File: config.mk
export PLATFORM = asap7
export DESIGN_NAME = decoder_scan_nto2n
export DESIGN_NICKNAME = d
export VERILOG_FILES = /design/src/rtl/decoder_scan_nto2n.sv
export SDC_FILE = /design/constraint.sdc
export NUM_CORES = 1
export LEC_CHECK = 0
export ABC_AREA = 1
export BUFFER_PORTS_ARGS = -buffer_cell BUFx2_ASAP7_75t_R
export CAP_MARGIN = 25
export CORE_MARGIN = 0.5
export CORE_UTILIZATION = 30
export CORNER = TC
export DETAILED_ROUTE_END_ITERATION = 8
export HOLD_SLACK_MARGIN = 10.0
export PLACE_DENSITY = 0.51
export SLEW_MARGIN = 30
export SYNTH_ARGS = -nofsm -noshare
export SYNTH_HDL_FRONTEND = slang
export SYNTH_SLANG_ARGS = --single-unit
File: constraint.sdc
# times in ps, capacitances in fF
create_clock -name clk -period 180 [get_ports clk]
set_input_delay 45 -clock clk [delete_from_list [all_inputs] [get_ports clk]]
set_output_delay 45 -clock clk [all_outputs]
set_load 1 [all_outputs]
File: src/rtl/decoder_scan_nto2n.sv
// N-to-2^N one-hot decoder with direct (handshaked) and optional auto-scan modes.
// Scan mode and its dwell counter exist only when DECODER_SCAN_EN is defined.
module decoder_scan_nto2n #(
  parameter int unsigned N     = 2,
  parameter int unsigned DWELL = 4
) (
  input  logic              clk,
  input  logic              rst_n,
  input  logic              en,
  input  logic              mode,
  input  logic [N-1:0]      sel_in,
  input  logic              in_valid,
  output logic              in_ready,
  output logic [2**N-1:0]   y,
  output logic              y_valid,
  output logic [N-1:0]      idx,
  output logic              wrap
);

  localparam int unsigned W = 2**N;

`ifdef DECODER_SCAN_EN
  typedef enum logic [1:0] {IDLE, DIRECT, SCAN} state_t;
`else
  typedef enum logic {IDLE, DIRECT} state_t;
`endif

  state_t         state, state_nxt;
  logic [W-1:0]   y_nxt;
  logic           y_valid_nxt;
  logic [N-1:0]   idx_nxt;

`ifdef DECODER_SCAN_EN
  logic [15:0]    cnt, cnt_nxt;
  logic           wrap_nxt;
  localparam logic [15:0] RELOAD = 16'(DWELL - 1);
`else
  logic unused_mode;
  assign unused_mode = mode;
`endif

  assign in_ready = (state == DIRECT) && en;

  always_comb begin
    state_nxt   = state;
    y_nxt       = y;
    y_valid_nxt = y_valid;
    idx_nxt     = idx;
`ifdef DECODER_SCAN_EN
    cnt_nxt     = cnt;
    wrap_nxt    = 1'b0;
`endif
    case (state)
      IDLE: begin
        if (en) begin
`ifdef DECODER_SCAN_EN
          if (mode) begin
            state_nxt   = SCAN;
            idx_nxt     = '0;
            y_nxt       = W'(1);
            y_valid_nxt = 1'b1;
            cnt_nxt     = RELOAD;
          end else begin
            state_nxt   = DIRECT;
          end
`else
          state_nxt = DIRECT;
`endif
        end
      end
      DIRECT: begin
        if (!en) begin
          state_nxt   = IDLE;
          y_nxt       = '0;
          y_valid_nxt = 1'b0;
          idx_nxt     = '0;
        end else if (in_valid) begin
          y_nxt       = W'(1) << sel_in;
          idx_nxt     = sel_in;
          y_valid_nxt = 1'b1;
        end
      end
`ifdef DECODER_SCAN_EN
      SCAN: begin
        if (!en) begin
          state_nxt   = IDLE;
          y_nxt       = '0;
          y_valid_nxt = 1'b0;
          idx_nxt     = '0;
          cnt_nxt     = '0;
        end else if (cnt == '0) begin
          // idx wraps naturally at N bits; flag the 2^N-1 -> 0 step
          cnt_nxt  = RELOAD;
          idx_nxt  = idx + N'(1);
          y_nxt    = W'(1) << idx_nxt;
          wrap_nxt = (idx == '1);
        end else begin
          cnt_nxt = cnt - 16'd1;
        end
      end
`endif
      default: begin
        state_nxt   = IDLE;
        y_nxt       = '0;
        y_valid_nxt = 1'b0;
        idx_nxt     = '0;
      end
    endcase
  end

  always_ff @(posedge clk or negedge rst_n) begin
    if (!rst_n) begin
      state   <= IDLE;
      y       <= '0;
      y_valid <= 1'b0;
      idx     <= '0;
    end else begin
      state   <= state_nxt;
      y       <= y_nxt;
      y_valid <= y_valid_nxt;
      idx     <= idx_nxt;
    end
  end

`ifdef DECODER_SCAN_EN
  always_ff @(posedge clk or negedge rst_n) begin
    if (!rst_n) begin
      cnt  <= '0;
      wrap <= 1'b0;
    end else begin
      cnt  <= cnt_nxt;
      wrap <= wrap_nxt;
    end
  end
`else
  assign wrap = 1'b0;
`endif

endmodule

==> results of run 1 <==
## how the worst min path moves through the flow
stage,startpoint,end,cells past startpoint
2_1_floorplan,rst_n,idx[0],0
3_3_place_gp,rst_n,y_valid,1
3_5_place_dp,rst_n,y_valid,1
4_1_cts,en,state,1
5_1_grt,en,state,1
6_report,en,state,1
## worst max-delay path, delay by kind of cell, from the launching register on
family	cells	cell delay [ps]
flops	1	64
buf+inv	1	20
simple gates	1	19
## Yosys cell counts
cell type                 n  area share [%]
NAND2x1_ASAP7_75t_R      19              26
OA21x2_ASAP7_75t_R        1             1.6
TIEHIx1_ASAP7_75t_R       1            0.68
AND2x2_ASAP7_75t_R        1             1.4
NOR2x1_ASAP7_75t_R        4             5.4
INVx1_ASAP7_75t_R        11             7.4
TIELOx1_ASAP7_75t_R       1            0.68
INVx4_ASAP7_75t_R         1             1.4
BUFx2_ASAP7_75t_R         1             1.1
AOI21x1_ASAP7_75t_R       1             1.8
OAI21x1_ASAP7_75t_R       2             3.6
DFFASRHQNx1_ASAP7_75t_R   8              47
NOR3x1_ASAP7_75t_R        1             2.5
## cell families (layout without fill, tap and decap cells)
group / count (synthesis) / count (layout) / share of synthesized area, %
other: 2 / 9 / 1.35
flip-flops: 8 / 8 / 46.8
AO/OA/AOI/OAI: 4 / 4 / 6.98
buffers and inverters: 13 / 38 / 9.91
AND/OR/NAND/NOR: 25 / 25 / 34.9
## power groups by stage
stage               sequential [W]  combinational (W)  clock (W)
floorplan                0.0000439          0.0000162          0
global placement         0.0000440          0.0000270          0
detailed placement       0.0000440          0.0000270          0
CTS                      0.0000430          0.0000288  0.0000353
global route             0.0000432          0.0000343  0.0000376
finish                   0.0000431          0.0000325  0.0000345
## final cells by class
type / count / share of cell area [%]
flip-flops and latches: 8 / 31.0
multi-input cells: 29 / 27.7
repair buffers: 23 / 18.9
well taps: 34 / 10.1
inverters: 12 / 5.96
tie cells: 9 / 4.02
clock buffers: 3 / 2.24
## per-stage QoR
stage	hold slack, ps	setup TNS [ps]	instance area [um2]	utilization (%)
floorplan	23.8	0	6.78	-
global placement	46.2	0	8.82	41.9
detailed placement	46.3	0	8.82	41.9
CTS	16.3	-4.62	9.30	44.2
global route	14.3	-16.0	9.78	46.4
finish	16.7	-5.70	9.78	46.4
## flip-flops by register name, summed over array words and instances, names as in the netlist
signal   cells
y_valid      1
idx          2
y            4
state        1
## metal layers
metal	wire, um	vias to the layer above	global-route usage, %
M5	7	0	4.90
M3	47	25	7.96
M4	7	13	2.16
M1	-	201	-
M6	0	0	0
M7	0	-	0
M2	38	239	9.49
## what timing repair did
item | in CTS | in global routing
hold buffers | 1 | 0
pin swaps | 1 | 4
gates resized for setup | 1 | 3
setup endpoints to repair | 1 | 12
endpoints found under the hold margin | 8 | 0
setup buffers | 2 | 5
==> impl_metrics.prom, run 1 <==
# TYPE chip_impl_metric gauge
chip_impl_info{name="tritoncts",value="built"} 1
chip_impl_info{name="clock-root-buffer",value="BUFx2_ASAP7_75t_R"} 1
chip_impl_info{name="cp_cell_sequence",value="NOR2x1 > BUFx3"} 1
chip_impl_metric{name="route.detailed.wl_per_inst",unit="um"} 0.847
chip_impl_metric{name="die_x",unit="um"} 5.65
chip_impl_metric{name="ports",unit=""} 16
chip_impl_metric{name="layout-drive-gt1-share",unit="%"} 35.7
chip_impl_metric{name="placementRows",unit=""} 17
chip_impl_metric{name="portbufs",unit=""} 13
chip_impl_metric{name="cp_data_arrival_time",unit="ps"} 141
chip_impl_metric{name="worst_r2r_path_cells",unit=""} 3
chip_impl_metric{name="cellLeakagePower",unit="nW"} 6.51
chip_impl_metric{name="detailed_placement_hpwl",unit="um"} 74.6
chip_impl_metric{name="drt_pre_antenna_iters",unit=""} 1
chip_impl_metric{name="gr-total-overflow",unit=""} 0
chip_impl_metric{name="power.net_switching",unit="W"} 0.0000363
chip_impl_info{name="layout.cells.most_common",value="NAND2x1_ASAP7_75t_R"} 1
chip_impl_metric{name="share_seq_of_total_power",unit="%"} 39.2
chip_impl_metric{name="die_h",unit="um"} 5.65
chip_impl_metric{name="grt_util_all_layers",unit="%"} 4.85
chip_impl_metric{name="power.clock.fraction",unit="%"} 31.4
chip_impl_metric{name="insertion_delay_of_the_later_clocked_pin_in_the_worst_skew_pair",unit="ps"} 37
chip_impl_metric{name="period_needed",unit="ps"} 186
chip_impl_info{name="violations",value="negative setup slack"} 1
chip_impl_info{name="cp-startpoint",value="state"} 1
chip_impl_metric{name="layout_worst_path_cycle_share",unit="%"} 103
chip_impl_info{name="layout.cells.most_common_list",value="NAND2x1_ASAP7_75t_R (19), BUFx2_ASAP7_75t_R (14), BUFx3_ASAP7_75t_R (12)"} 1
chip_impl_metric{name="vias_per_cell",unit=""} 4.05
chip_impl_metric{name="tritoncts_num_sinks",unit=""} 8
chip_impl_metric{name="achievable-frequency",unit="MHz"} 5390
chip_impl_metric{name="drt-total-wl",unit="um"} 100
chip_impl_info{name="setup.worst_path.class",value="reg2out"} 1
chip_impl_metric{name="required",unit="ps"} 135
chip_impl_metric{name="clkSlewWorstSetupHoldPaths",unit="ps"} 15
chip_impl_metric{name="syn_area",unit="um2"} 6.47
chip_impl_metric{name="maxcap_violations",unit=""} 0
chip_impl_metric{name="slew_headroom",unit="%"} 78.6
chip_impl_metric{name="timing.final.hold_violations",unit=""} 0
chip_impl_metric{name="ys_ff_latch",unit=""} 8
chip_impl_info{name="timing.hold.worst.class",value="in2reg"} 1
chip_impl_info{name="timing.critical_path.slowest_stage_cell",value="DFFASRHQNx1_ASAP7_75t_R"} 1
chip_impl_metric{name="route.vias.total",unit=""} 478
chip_impl_metric{name="clk_path_buf_depth",unit=""} 2
chip_impl_metric{name="tightest_slew",unit="ps"} 68.6
chip_impl_info{name="r2r-start",value="state"} 1
chip_impl_metric{name="placed_cells",unit=""} 107
chip_impl_metric{name="first_pass_grt_wire_length",unit="um"} 160
chip_impl_metric{name="switching_part_of_the_total",unit="%"} 33.0
chip_impl_info{name="outcome",value="finished, violations left"} 1
chip_impl_metric{name="synthesis.instances",unit=""} 52
chip_impl_metric{name="diode_count",unit=""} 0
chip_impl_metric{name="dr.first_iter.drc_count",unit=""} 0
chip_impl_metric{name="pin_count_of_the_biggest_net_entering_global_routing",unit=""} 9
chip_impl_metric{name="power.density_cell_area",unit="nW/um2"} 11300
chip_impl_metric{name="tritoncts.num_buffers",unit=""} 3
chip_impl_metric{name="power.ir.vdd_worst",unit="uV"} 3350
chip_impl_metric{name="sequential_cell_area",unit="um2"} 3.03
chip_impl_metric{name="multi_input_gate_area_in_the_final_layout",unit="um2"} 2.71
chip_impl_metric{name="power_report.internal_total",unit="W"} 0.0000738
chip_impl_metric{name="gp_weighted_congestion",unit=""} 0.476
chip_impl_metric{name="die_area",unit="um2"} 31.9
chip_impl_metric{name="grt_pass1_vias",unit=""} 427
chip_impl_metric{name="synth.avg_cell_area",unit="um2"} 0.125
chip_impl_metric{name="timing.clock.skew",unit="ps"} 1.40
chip_impl_metric{name="synthDistinctLibCells",unit=""} 13
chip_impl_metric{name="initial_utilization",unit="%"} 30.7
chip_impl_metric{name="pre_cts_setup_slack",unit="ps"} 8.42
chip_impl_metric{name="design.core.area",unit="um2"} 21.1
chip_impl_metric{name="drtAntennaViolNets",unit=""} 0
chip_impl_metric{name="ctsHtreeMaxLevel",unit=""} 1
chip_impl_info{name="r2r_end",value="y_valid"} 1
chip_impl_metric{name="synth-warning-count",unit=""} 1
chip_impl_metric{name="worstPathMaxFanout",unit=""} 2
chip_impl_metric{name="report.final.slew_viol_count",unit=""} 0
chip_impl_metric{name="stdcell_count",unit=""} 118
chip_impl_info{name="critical_path.endpoint_type",value="primary output"} 1
chip_impl_info{name="worstSetupStartpointType",value="flip-flop"} 1
chip_impl_metric{name="setup_ws",unit="ps"} -5.70
chip_impl_metric{name="num-fill-cells",unit=""} 115
chip_impl_metric{name="drt_drc_violations_left",unit=""} 0
chip_impl_metric{name="layout-area-overhead-vs-synth",unit="%"} 51.1
chip_impl_metric{name="max_stage_delay",unit="ps"} 64
chip_impl_metric{name="nets",unit=""} 93
chip_impl_metric{name="comb_power_share",unit="%"} 29.5
chip_impl_metric{name="setup_viol",unit=""} 1
chip_impl_info{name="rsz0062_at_grt",value="true"} 1
chip_impl_metric{name="synth.yosys.seq_area_share",unit="%"} 46.8
chip_impl_metric{name="timing.reg2reg.setup_slack",unit="ps"} 4
chip_impl_metric{name="fin_total_pwr",unit="W"} 0.000110
chip_impl_info{name="critical_path.endpoint",value="in_ready"} 1
Power figures use the tool's default switching activity.
==> run 2, diff against run 1 <==
--- a/config.mk
+++ b/config.mk
@@ -8,6 +8,7 @@
 export ABC_AREA = 1
 export BUFFER_PORTS_ARGS = -buffer_cell BUFx2_ASAP7_75t_R
 export CAP_MARGIN = 25
+export CORE_ASPECT_RATIO = 1.2
 export CORE_MARGIN = 0.5
 export CORE_UTILIZATION = 30
 export CORNER = TC
==> run 2 against run 1 <==
  * The flow still finishes with violations (negative setup slack)
  * Core utilization grew 3.3 points
  * Die area grew 0.11%
  * Sequential share of layout area shrank 0.85 points
  * Clock-buffer cell count is the same
  * Worst setup slack gained 2.4 ps
==> impl_metrics.prom, run 2 (same netlist as run 1, synthesis figures left out) <==
# TYPE chip_impl_metric gauge
chip_impl_metric{name="share_seq_of_total_power",unit="%"} 38.2
chip_impl_metric{name="vias_per_cell",unit=""} 3.84
chip_impl_metric{name="die_x",unit="um"} 5.24
chip_impl_metric{name="finalHoldWorstSlack",unit="ps"} 17.2
chip_impl_metric{name="detailroute.wirelength.m4",unit="um"} 5
chip_impl_metric{name="power_report.internal_total",unit="W"} 0.0000752
chip_impl_metric{name="tightest_slew",unit="ps"} 57.7
chip_impl_metric{name="num-fill-cells",unit=""} 128
chip_impl_metric{name="first_pass_grt_wire_length",unit="um"} 179
chip_impl_info{name="r2r-start",value="state"} 1
chip_impl_metric{name="worstPathMaxFanout",unit=""} 2
chip_impl_metric{name="portbufs",unit=""} 13
chip_impl_metric{name="multi_input_gate_area_in_the_final_layout",unit="um2"} 2.71
chip_impl_metric{name="pin_count_of_the_biggest_net_entering_global_routing",unit=""} 9
chip_impl_metric{name="power.ir.vdd_worst",unit="uV"} 2650
chip_impl_metric{name="layout-drive-gt1-share",unit="%"} 37.2
chip_impl_info{name="outcome",value="finished, violations left"} 1
chip_impl_info{name="cp-startpoint",value="state"} 1
chip_impl_info{name="clock-root-buffer",value="BUFx2_ASAP7_75t_R"} 1
chip_impl_metric{name="ctsHtreeMaxLevel",unit=""} 1
chip_impl_info{name="timing.hold.worst.class",value="in2async"} 1
chip_impl_metric{name="worst_r2r_path_cells",unit=""} 5
chip_impl_metric{name="die_h",unit="um"} 6.09
chip_impl_metric{name="design.core.area",unit="um2"} 20.2
chip_impl_info{name="top_regs",value="y (4), idx (2)"} 1
chip_impl_metric{name="diode_count",unit=""} 0
chip_impl_metric{name="maxcap_violations",unit=""} 0
chip_impl_info{name="setup.worst_path.class",value="reg2out"} 1
chip_impl_metric{name="drtAntennaViolNets",unit=""} 0
chip_impl_metric{name="dr.first_iter.drc_count",unit=""} 1
chip_impl_metric{name="report.final.slew_viol_count",unit=""} 0
chip_impl_info{name="layout.cells.most_common_list",value="NAND2x1_ASAP7_75t_R (19), BUFx2_ASAP7_75t_R (15), BUFx3_ASAP7_75t_R (12)"} 1
chip_impl_metric{name="insertion_delay_of_the_later_clocked_pin_in_the_worst_skew_pair",unit="ps"} 37
chip_impl_metric{name="gp_weighted_congestion",unit=""} 0.495
chip_impl_metric{name="power.density_cell_area",unit="nW/um2"} 11200
chip_impl_metric{name="drt_pre_antenna_iters",unit=""} 2
chip_impl_metric{name="period_needed",unit="ps"} 183
chip_impl_metric{name="slew_headroom",unit="%"} 82.0
chip_impl_metric{name="grt_pass1_vias",unit=""} 473
chip_impl_metric{name="tritoncts.num_buffers",unit=""} 3
chip_impl_metric{name="ports",unit=""} 16
chip_impl_metric{name="drt_drc_violations_left",unit=""} 0
chip_impl_metric{name="pre_cts_setup_slack",unit="ps"} 7.10
chip_impl_metric{name="comb_power_share",unit="%"} 30.6
chip_impl_metric{name="achievable-frequency",unit="MHz"} 5460
chip_impl_metric{name="grt_util_all_layers",unit="%"} 4.84
chip_impl_metric{name="route.detailed.wl_per_inst",unit="um"} 0.836
chip_impl_metric{name="post-route-cell-area",unit="um2"} 10.1
chip_impl_metric{name="switching_part_of_the_total",unit="%"} 33.0
chip_impl_metric{name="detailed_placement_hpwl",unit="um"} 74.1
chip_impl_metric{name="gr-total-overflow",unit=""} 0
chip_impl_metric{name="layout_worst_path_cycle_share",unit="%"} 102
chip_impl_metric{name="placedInstanceArea",unit="um2"} 8.79
chip_impl_info{name="largest_register",value="y"} 1
chip_impl_metric{name="cp_data_arrival_time",unit="ps"} 138
chip_impl_metric{name="die_area",unit="um2"} 31.9
chip_impl_info{name="violations",value="negative setup slack"} 1
chip_impl_metric{name="layout-area-overhead-vs-synth",unit="%"} 55.4
chip_impl_metric{name="placed_cells",unit=""} 108
chip_impl_metric{name="drt-total-wl",unit="um"} 102
chip_impl_metric{name="largest_register_ff_count",unit=""} 4
chip_impl_info{name="rsz0062_at_grt",value="true"} 1
chip_impl_metric{name="initial_utilization",unit="%"} 32.0
chip_impl_metric{name="power.clock.fraction",unit="%"} 31.2
chip_impl_metric{name="placementRows",unit=""} 18
chip_impl_info{name="r2r_end",value="idx[0]"} 1
chip_impl_metric{name="stdcell_count",unit=""} 122
chip_impl_metric{name="required",unit="ps"} 135
chip_impl_metric{name="setup_ws",unit="ps"} -3.25
chip_impl_metric{name="clkSlewWorstSetupHoldPaths",unit="ps"} 17
chip_impl_metric{name="timing.final.hold_violations",unit=""} 0
chip_impl_info{name="worstSetupStartpointType",value="flip-flop"} 1
chip_impl_metric{name="setup_viol",unit=""} 1
chip_impl_metric{name="timing.clock.skew",unit="ps"} 0.756
chip_impl_metric{name="clk_path_buf_depth",unit=""} 2
chip_impl_info{name="critical_path.endpoint_type",value="primary output"} 1
chip_impl_metric{name="sequential_cell_area",unit="um2"} 3.03
chip_impl_metric{name="m3RoutedLength",unit="um"} 46
chip_impl_metric{name="cellLeakagePower",unit="nW"} 6.89
chip_impl_metric{name="detail_route.wirelength.m2",unit="um"} 44
chip_impl_metric{name="nets",unit=""} 95
chip_impl_metric{name="tritoncts_num_sinks",unit=""} 8
chip_impl_metric{name="timing.reg2reg.setup_slack",unit="ps"} 12
chip_impl_info{name="layout.cells.most_common",value="NAND2x1_ASAP7_75t_R"} 1
chip_impl_metric{name="route.vias.total",unit=""} 469
chip_impl_metric{name="fin_total_pwr",unit="W"} 0.000112
chip_impl_info{name="tritoncts",value="built"} 1
chip_impl_metric{name="power.net_switching",unit="W"} 0.0000371
## run 2: cell types whose count changed in the layout (fill, tap and decap cells not counted)
cell                previous run  this run
BUFx2_ASAP7_75t_R             14        15
BUFx6f_ASAP7_75t_R             0         1
## run 2: power groups by stage
stage | combinational, W | clock, W | sequential (W)
after global routing | 0.0000367 | 0.0000369 | 0.0000431
after global placement | 0.0000266 | 0 | 0.0000440
final | 0.0000344 | 0.0000350 | 0.0000429
after detailed placement | 0.0000266 | 0 | 0.0000440
after CTS | 0.0000284 | 0.0000350 | 0.0000430
after floorplan | 0.0000162 | 0 | 0.0000439
## run 2: how the worst max path moves through the flow
| stage | end | slack [ps] | depth (start not counted) |
|---|---|---|---|
| floorplan | idx[0] | 17 | 3 |
| global placement | idx[0] | 7 | 3 |
| detailed placement | idx[0] | 7 | 3 |
| CTS | in_ready | -4 | 2 |
| global route | in_ready | -10 | 2 |
| finish | in_ready | -3 | 2 |
## run 2: layout make-up
cell class | count | area share (%)
tie cells | 9 | 3.91
multi-input cells | 29 | 27.0
well taps | 36 | 10.4
clock buffers | 3 | 2.17
flip-flops and latches | 8 | 30.1
repair buffers | 25 | 20.6
inverters | 12 | 5.80
## run 2: metal layers
metal	vias to the layer above	track usage [%]	part of all wire, %
M7	-	0	0
M6	0	0	0
M5	0	4.03	5.9
M4	12	1.74	4.9
M3	22	8.88	45
M2	230	9.54	43
M1	205	-	-
## run 2: what timing repair did
item	in CTS	in global routing
hold buffers	1	0
endpoints found under the setup margin	1	13
setup buffers	2	8
hold endpoints to repair	8	0
resized for setup	1	2
pin swaps	1	2
## run 2: stage by stage
| step | TNS, ps | util (%) |
|---|---|---|
| after global placement | 0 | 43.5 |
| after global routing | -9.82 | 49.8 |
| final | -3.25 | 49.8 |
| after detailed placement | 0 | 43.5 |
| after CTS | -4.07 | 45.9 |
| after floorplan | 0 | - |
## run 2: critical path, stage by stage, from the launching register on
cell and delay [ps]:
DFFASRHQNx1_ASAP7_75t_R 64, NOR2x1_ASAP7_75t_R 18, BUFx3_ASAP7_75t_R 19
==> run 3, diff against run 2 <==
--- a/config.mk
+++ b/config.mk
@@ -15,6 +15,7 @@
 export DETAILED_ROUTE_END_ITERATION = 8
 export HOLD_SLACK_MARGIN = 10.0
 export PLACE_DENSITY = 0.51
+export RECOVER_POWER = 100
 export SLEW_MARGIN = 30
 export SYNTH_ARGS = -nofsm -noshare
 export SYNTH_HDL_FRONTEND = slang
==> run 3 against run 2 <==
  * The run still ends with negative setup slack unresolved
  * Clock-buffer cell count stayed put
  * Worst setup slack stayed put
  * Power shrank 0.13%
  * Flip-flop and latch count is the same
  * Core utilization shrank 0.072 points
  * Critical endpoint unchanged
==> impl_metrics.prom, run 3 (same netlist as run 1, synthesis figures left out) <==
# TYPE chip_impl_metric gauge
chip_impl_metric{name="diode_count",unit=""} 0
chip_impl_info{name="timing.hold.worst.class",value="in2async"} 1
chip_impl_metric{name="largest_register_ff_count",unit=""} 4
chip_impl_metric{name="gp_weighted_congestion",unit=""} 0.495
chip_impl_info{name="largest_register",value="y"} 1
chip_impl_metric{name="tritoncts_num_sinks",unit=""} 8
chip_impl_metric{name="nets",unit=""} 95
chip_impl_metric{name="achievable-frequency",unit="MHz"} 5460
chip_impl_metric{name="placementRows",unit=""} 18
chip_impl_metric{name="ports",unit=""} 16
chip_impl_metric{name="required",unit="ps"} 135
chip_impl_metric{name="cp_data_arrival_time",unit="ps"} 138
chip_impl_metric{name="first_pass_grt_wire_length",unit="um"} 179
chip_impl_metric{name="report.final.slew_viol_count",unit=""} 0
chip_impl_metric{name="worstPathMaxFanout",unit=""} 2
chip_impl_metric{name="route.vias.total",unit=""} 469
chip_impl_metric{name="drtAntennaViolNets",unit=""} 0
chip_impl_metric{name="stdcell_count",unit=""} 122
chip_impl_metric{name="tightest_slew",unit="ps"} 57.7
chip_impl_metric{name="dr.first_iter.drc_count",unit=""} 1
chip_impl_metric{name="setup_tns",unit="ps"} -3.25
chip_impl_metric{name="insertion_delay_of_the_later_clocked_pin_in_the_worst_skew_pair",unit="ps"} 37
chip_impl_metric{name="max_stage_delay",unit="ps"} 64
chip_impl_metric{name="initial_utilization",unit="%"} 32.0
chip_impl_metric{name="layout-drive-gt1-share",unit="%"} 37.2
chip_impl_metric{name="post-route-cell-area",unit="um2"} 10.0
chip_impl_metric{name="route.detailed.wl_per_inst",unit="um"} 0.836
chip_impl_metric{name="layout-area-overhead-vs-synth",unit="%"} 55.2
chip_impl_metric{name="gr-total-overflow",unit=""} 0
chip_impl_metric{name="maxcap_violations",unit=""} 0
chip_impl_metric{name="drt-total-wl",unit="um"} 102
chip_impl_metric{name="vias_per_cell",unit=""} 3.84
chip_impl_info{name="layout.cells.most_common",value="NAND2x1_ASAP7_75t_R"} 1
chip_impl_metric{name="tritoncts.num_buffers",unit=""} 3
chip_impl_metric{name="setup_viol",unit=""} 1
chip_impl_metric{name="placed_cells",unit=""} 108
chip_impl_info{name="worstSetupStartpointType",value="flip-flop"} 1
chip_impl_metric{name="cellLeakagePower",unit="nW"} 6.85
chip_impl_metric{name="setup_ws",unit="ps"} -3.25
chip_impl_info{name="critical_path.endpoint_type",value="primary output"} 1
chip_impl_info{name="tritoncts",value="built"} 1
chip_impl_info{name="violations",value="negative setup slack"} 1
chip_impl_metric{name="power.ir.vdd_worst",unit="uV"} 2700
chip_impl_metric{name="grt_util_all_layers",unit="%"} 4.84
chip_impl_metric{name="slew_headroom",unit="%"} 82.0
chip_impl_metric{name="placedInstanceArea",unit="um2"} 8.79
chip_impl_metric{name="ctsHtreeMaxLevel",unit=""} 1
chip_impl_metric{name="layout_worst_path_cycle_share",unit="%"} 102
chip_impl_info{name="setup.worst_path.class",value="reg2out"} 1
chip_impl_info{name="timing.critical_path.slowest_stage_cell",value="DFFASRHQNx1_ASAP7_75t_R"} 1
chip_impl_metric{name="clkSlewWorstSetupHoldPaths",unit="ps"} 17
chip_impl_metric{name="timing.clock.skew",unit="ps"} 0.756
chip_impl_metric{name="timing.critical_path.buf_inv",unit=""} 1
chip_impl_metric{name="detailed_placement_hpwl",unit="um"} 74.1
chip_impl_metric{name="die_area",unit="um2"} 31.9
chip_impl_metric{name="power.density_cell_area",unit="nW/um2"} 11200
chip_impl_metric{name="pin_count_of_the_biggest_net_entering_global_routing",unit=""} 9
chip_impl_info{name="layout.cells.most_common_list",value="NAND2x1_ASAP7_75t_R (19), BUFx2_ASAP7_75t_R (16), BUFx3_ASAP7_75t_R (11)"} 1
chip_impl_metric{name="die_x",unit="um"} 5.24
chip_impl_metric{name="period_needed",unit="ps"} 183
chip_impl_metric{name="drt_pre_antenna_iters",unit=""} 2
chip_impl_metric{name="finalHoldWorstSlack",unit="ps"} 17.2
chip_impl_metric{name="pre_cts_setup_slack",unit="ps"} 7.10
chip_impl_info{name="clock-root-buffer",value="BUFx2_ASAP7_75t_R"} 1
chip_impl_info{name="rsz0062_at_grt",value="true"} 1
chip_impl_info{name="outcome",value="finished, violations left"} 1
chip_impl_metric{name="grt_pass1_vias",unit=""} 473
chip_impl_metric{name="portbufs",unit=""} 13
chip_impl_metric{name="design.core.area",unit="um2"} 20.2
chip_impl_metric{name="clk_path_buf_depth",unit=""} 2
chip_impl_info{name="cp_cell_sequence",value="NOR2x1 > BUFx3"} 1
chip_impl_metric{name="die_h",unit="um"} 6.09
chip_impl_metric{name="timing.final.hold_violations",unit=""} 0
chip_impl_metric{name="drt_drc_violations_left",unit=""} 0
chip_impl_info{name="critical-path-top-delay-family",value="flip-flops"} 1
chip_impl_info{name="top_regs",value="y (4), idx (2)"} 1
-- run 3: cell count changes in the layout (fill, tap and decap cells not counted) --
| cell | before | now |
|---|---|---|
| BUFx2_ASAP7_75t_R | 15 | 16 |
| BUFx3_ASAP7_75t_R | 12 | 11 |
-- run 3: final cells by class --
cell class	instances	area (um2)
timing repair buffer	25	2.06
sequential	8	3.03
tie	9	0.394
multi-input combinational	29	2.71
clock buffer	3	0.219
fill	129	10.2
inverter	12	0.583
tap	36	1.05
-- run 3: worst paths after layout --
check	slack, ps	cells after the start	to	start
hold / removal	17	2	y[3]	rst_n
setup / recovery	-3	2	in_ready	state
hold reg to reg	70	2	idx[1]	idx[1]
max in group asynchronous	148	2	idx[1]	rst_n
min in group clk	39	2	state	en
setup reg to reg	12	5	idx[0]	state
-- run 3: power by group --
group | switching, W | internal (W)
Clock | 0.0000179 | 0.0000171
Sequential | 0.00000136 | 0.0000415
Combinational | 0.0000178 | 0.0000165
Total | 0.0000371 | 0.0000751
-- run 3: routing by layer --
metal	part of all wire [%]	routed length, um	GRT usage, %
M7	0	0	0
M6	0	0	0
M5	5.9	6	4.03
M4	4.9	5	1.74
M3	45	46	8.88
M2	43	44	9.54
-- run 3: per-stage QoR --
step | utilization [%] | total power (W)
floorplan | - | 0.0000601
global placement | 43.5 | 0.0000706
detailed placement | 43.5 | 0.0000706
CTS | 45.9 | 0.000106
global route | 49.7 | 0.000117
finish | 49.7 | 0.000112
-- run 3: repair_timing --
action / in CTS / in global routing
pin swaps: 1 / 2
hold buffers: 1 / 0
resized for setup: 1 / 2
endpoints found under the hold margin: 8 / 0
setup buffers: 2 / 8
setup endpoints to repair: 1 / 13
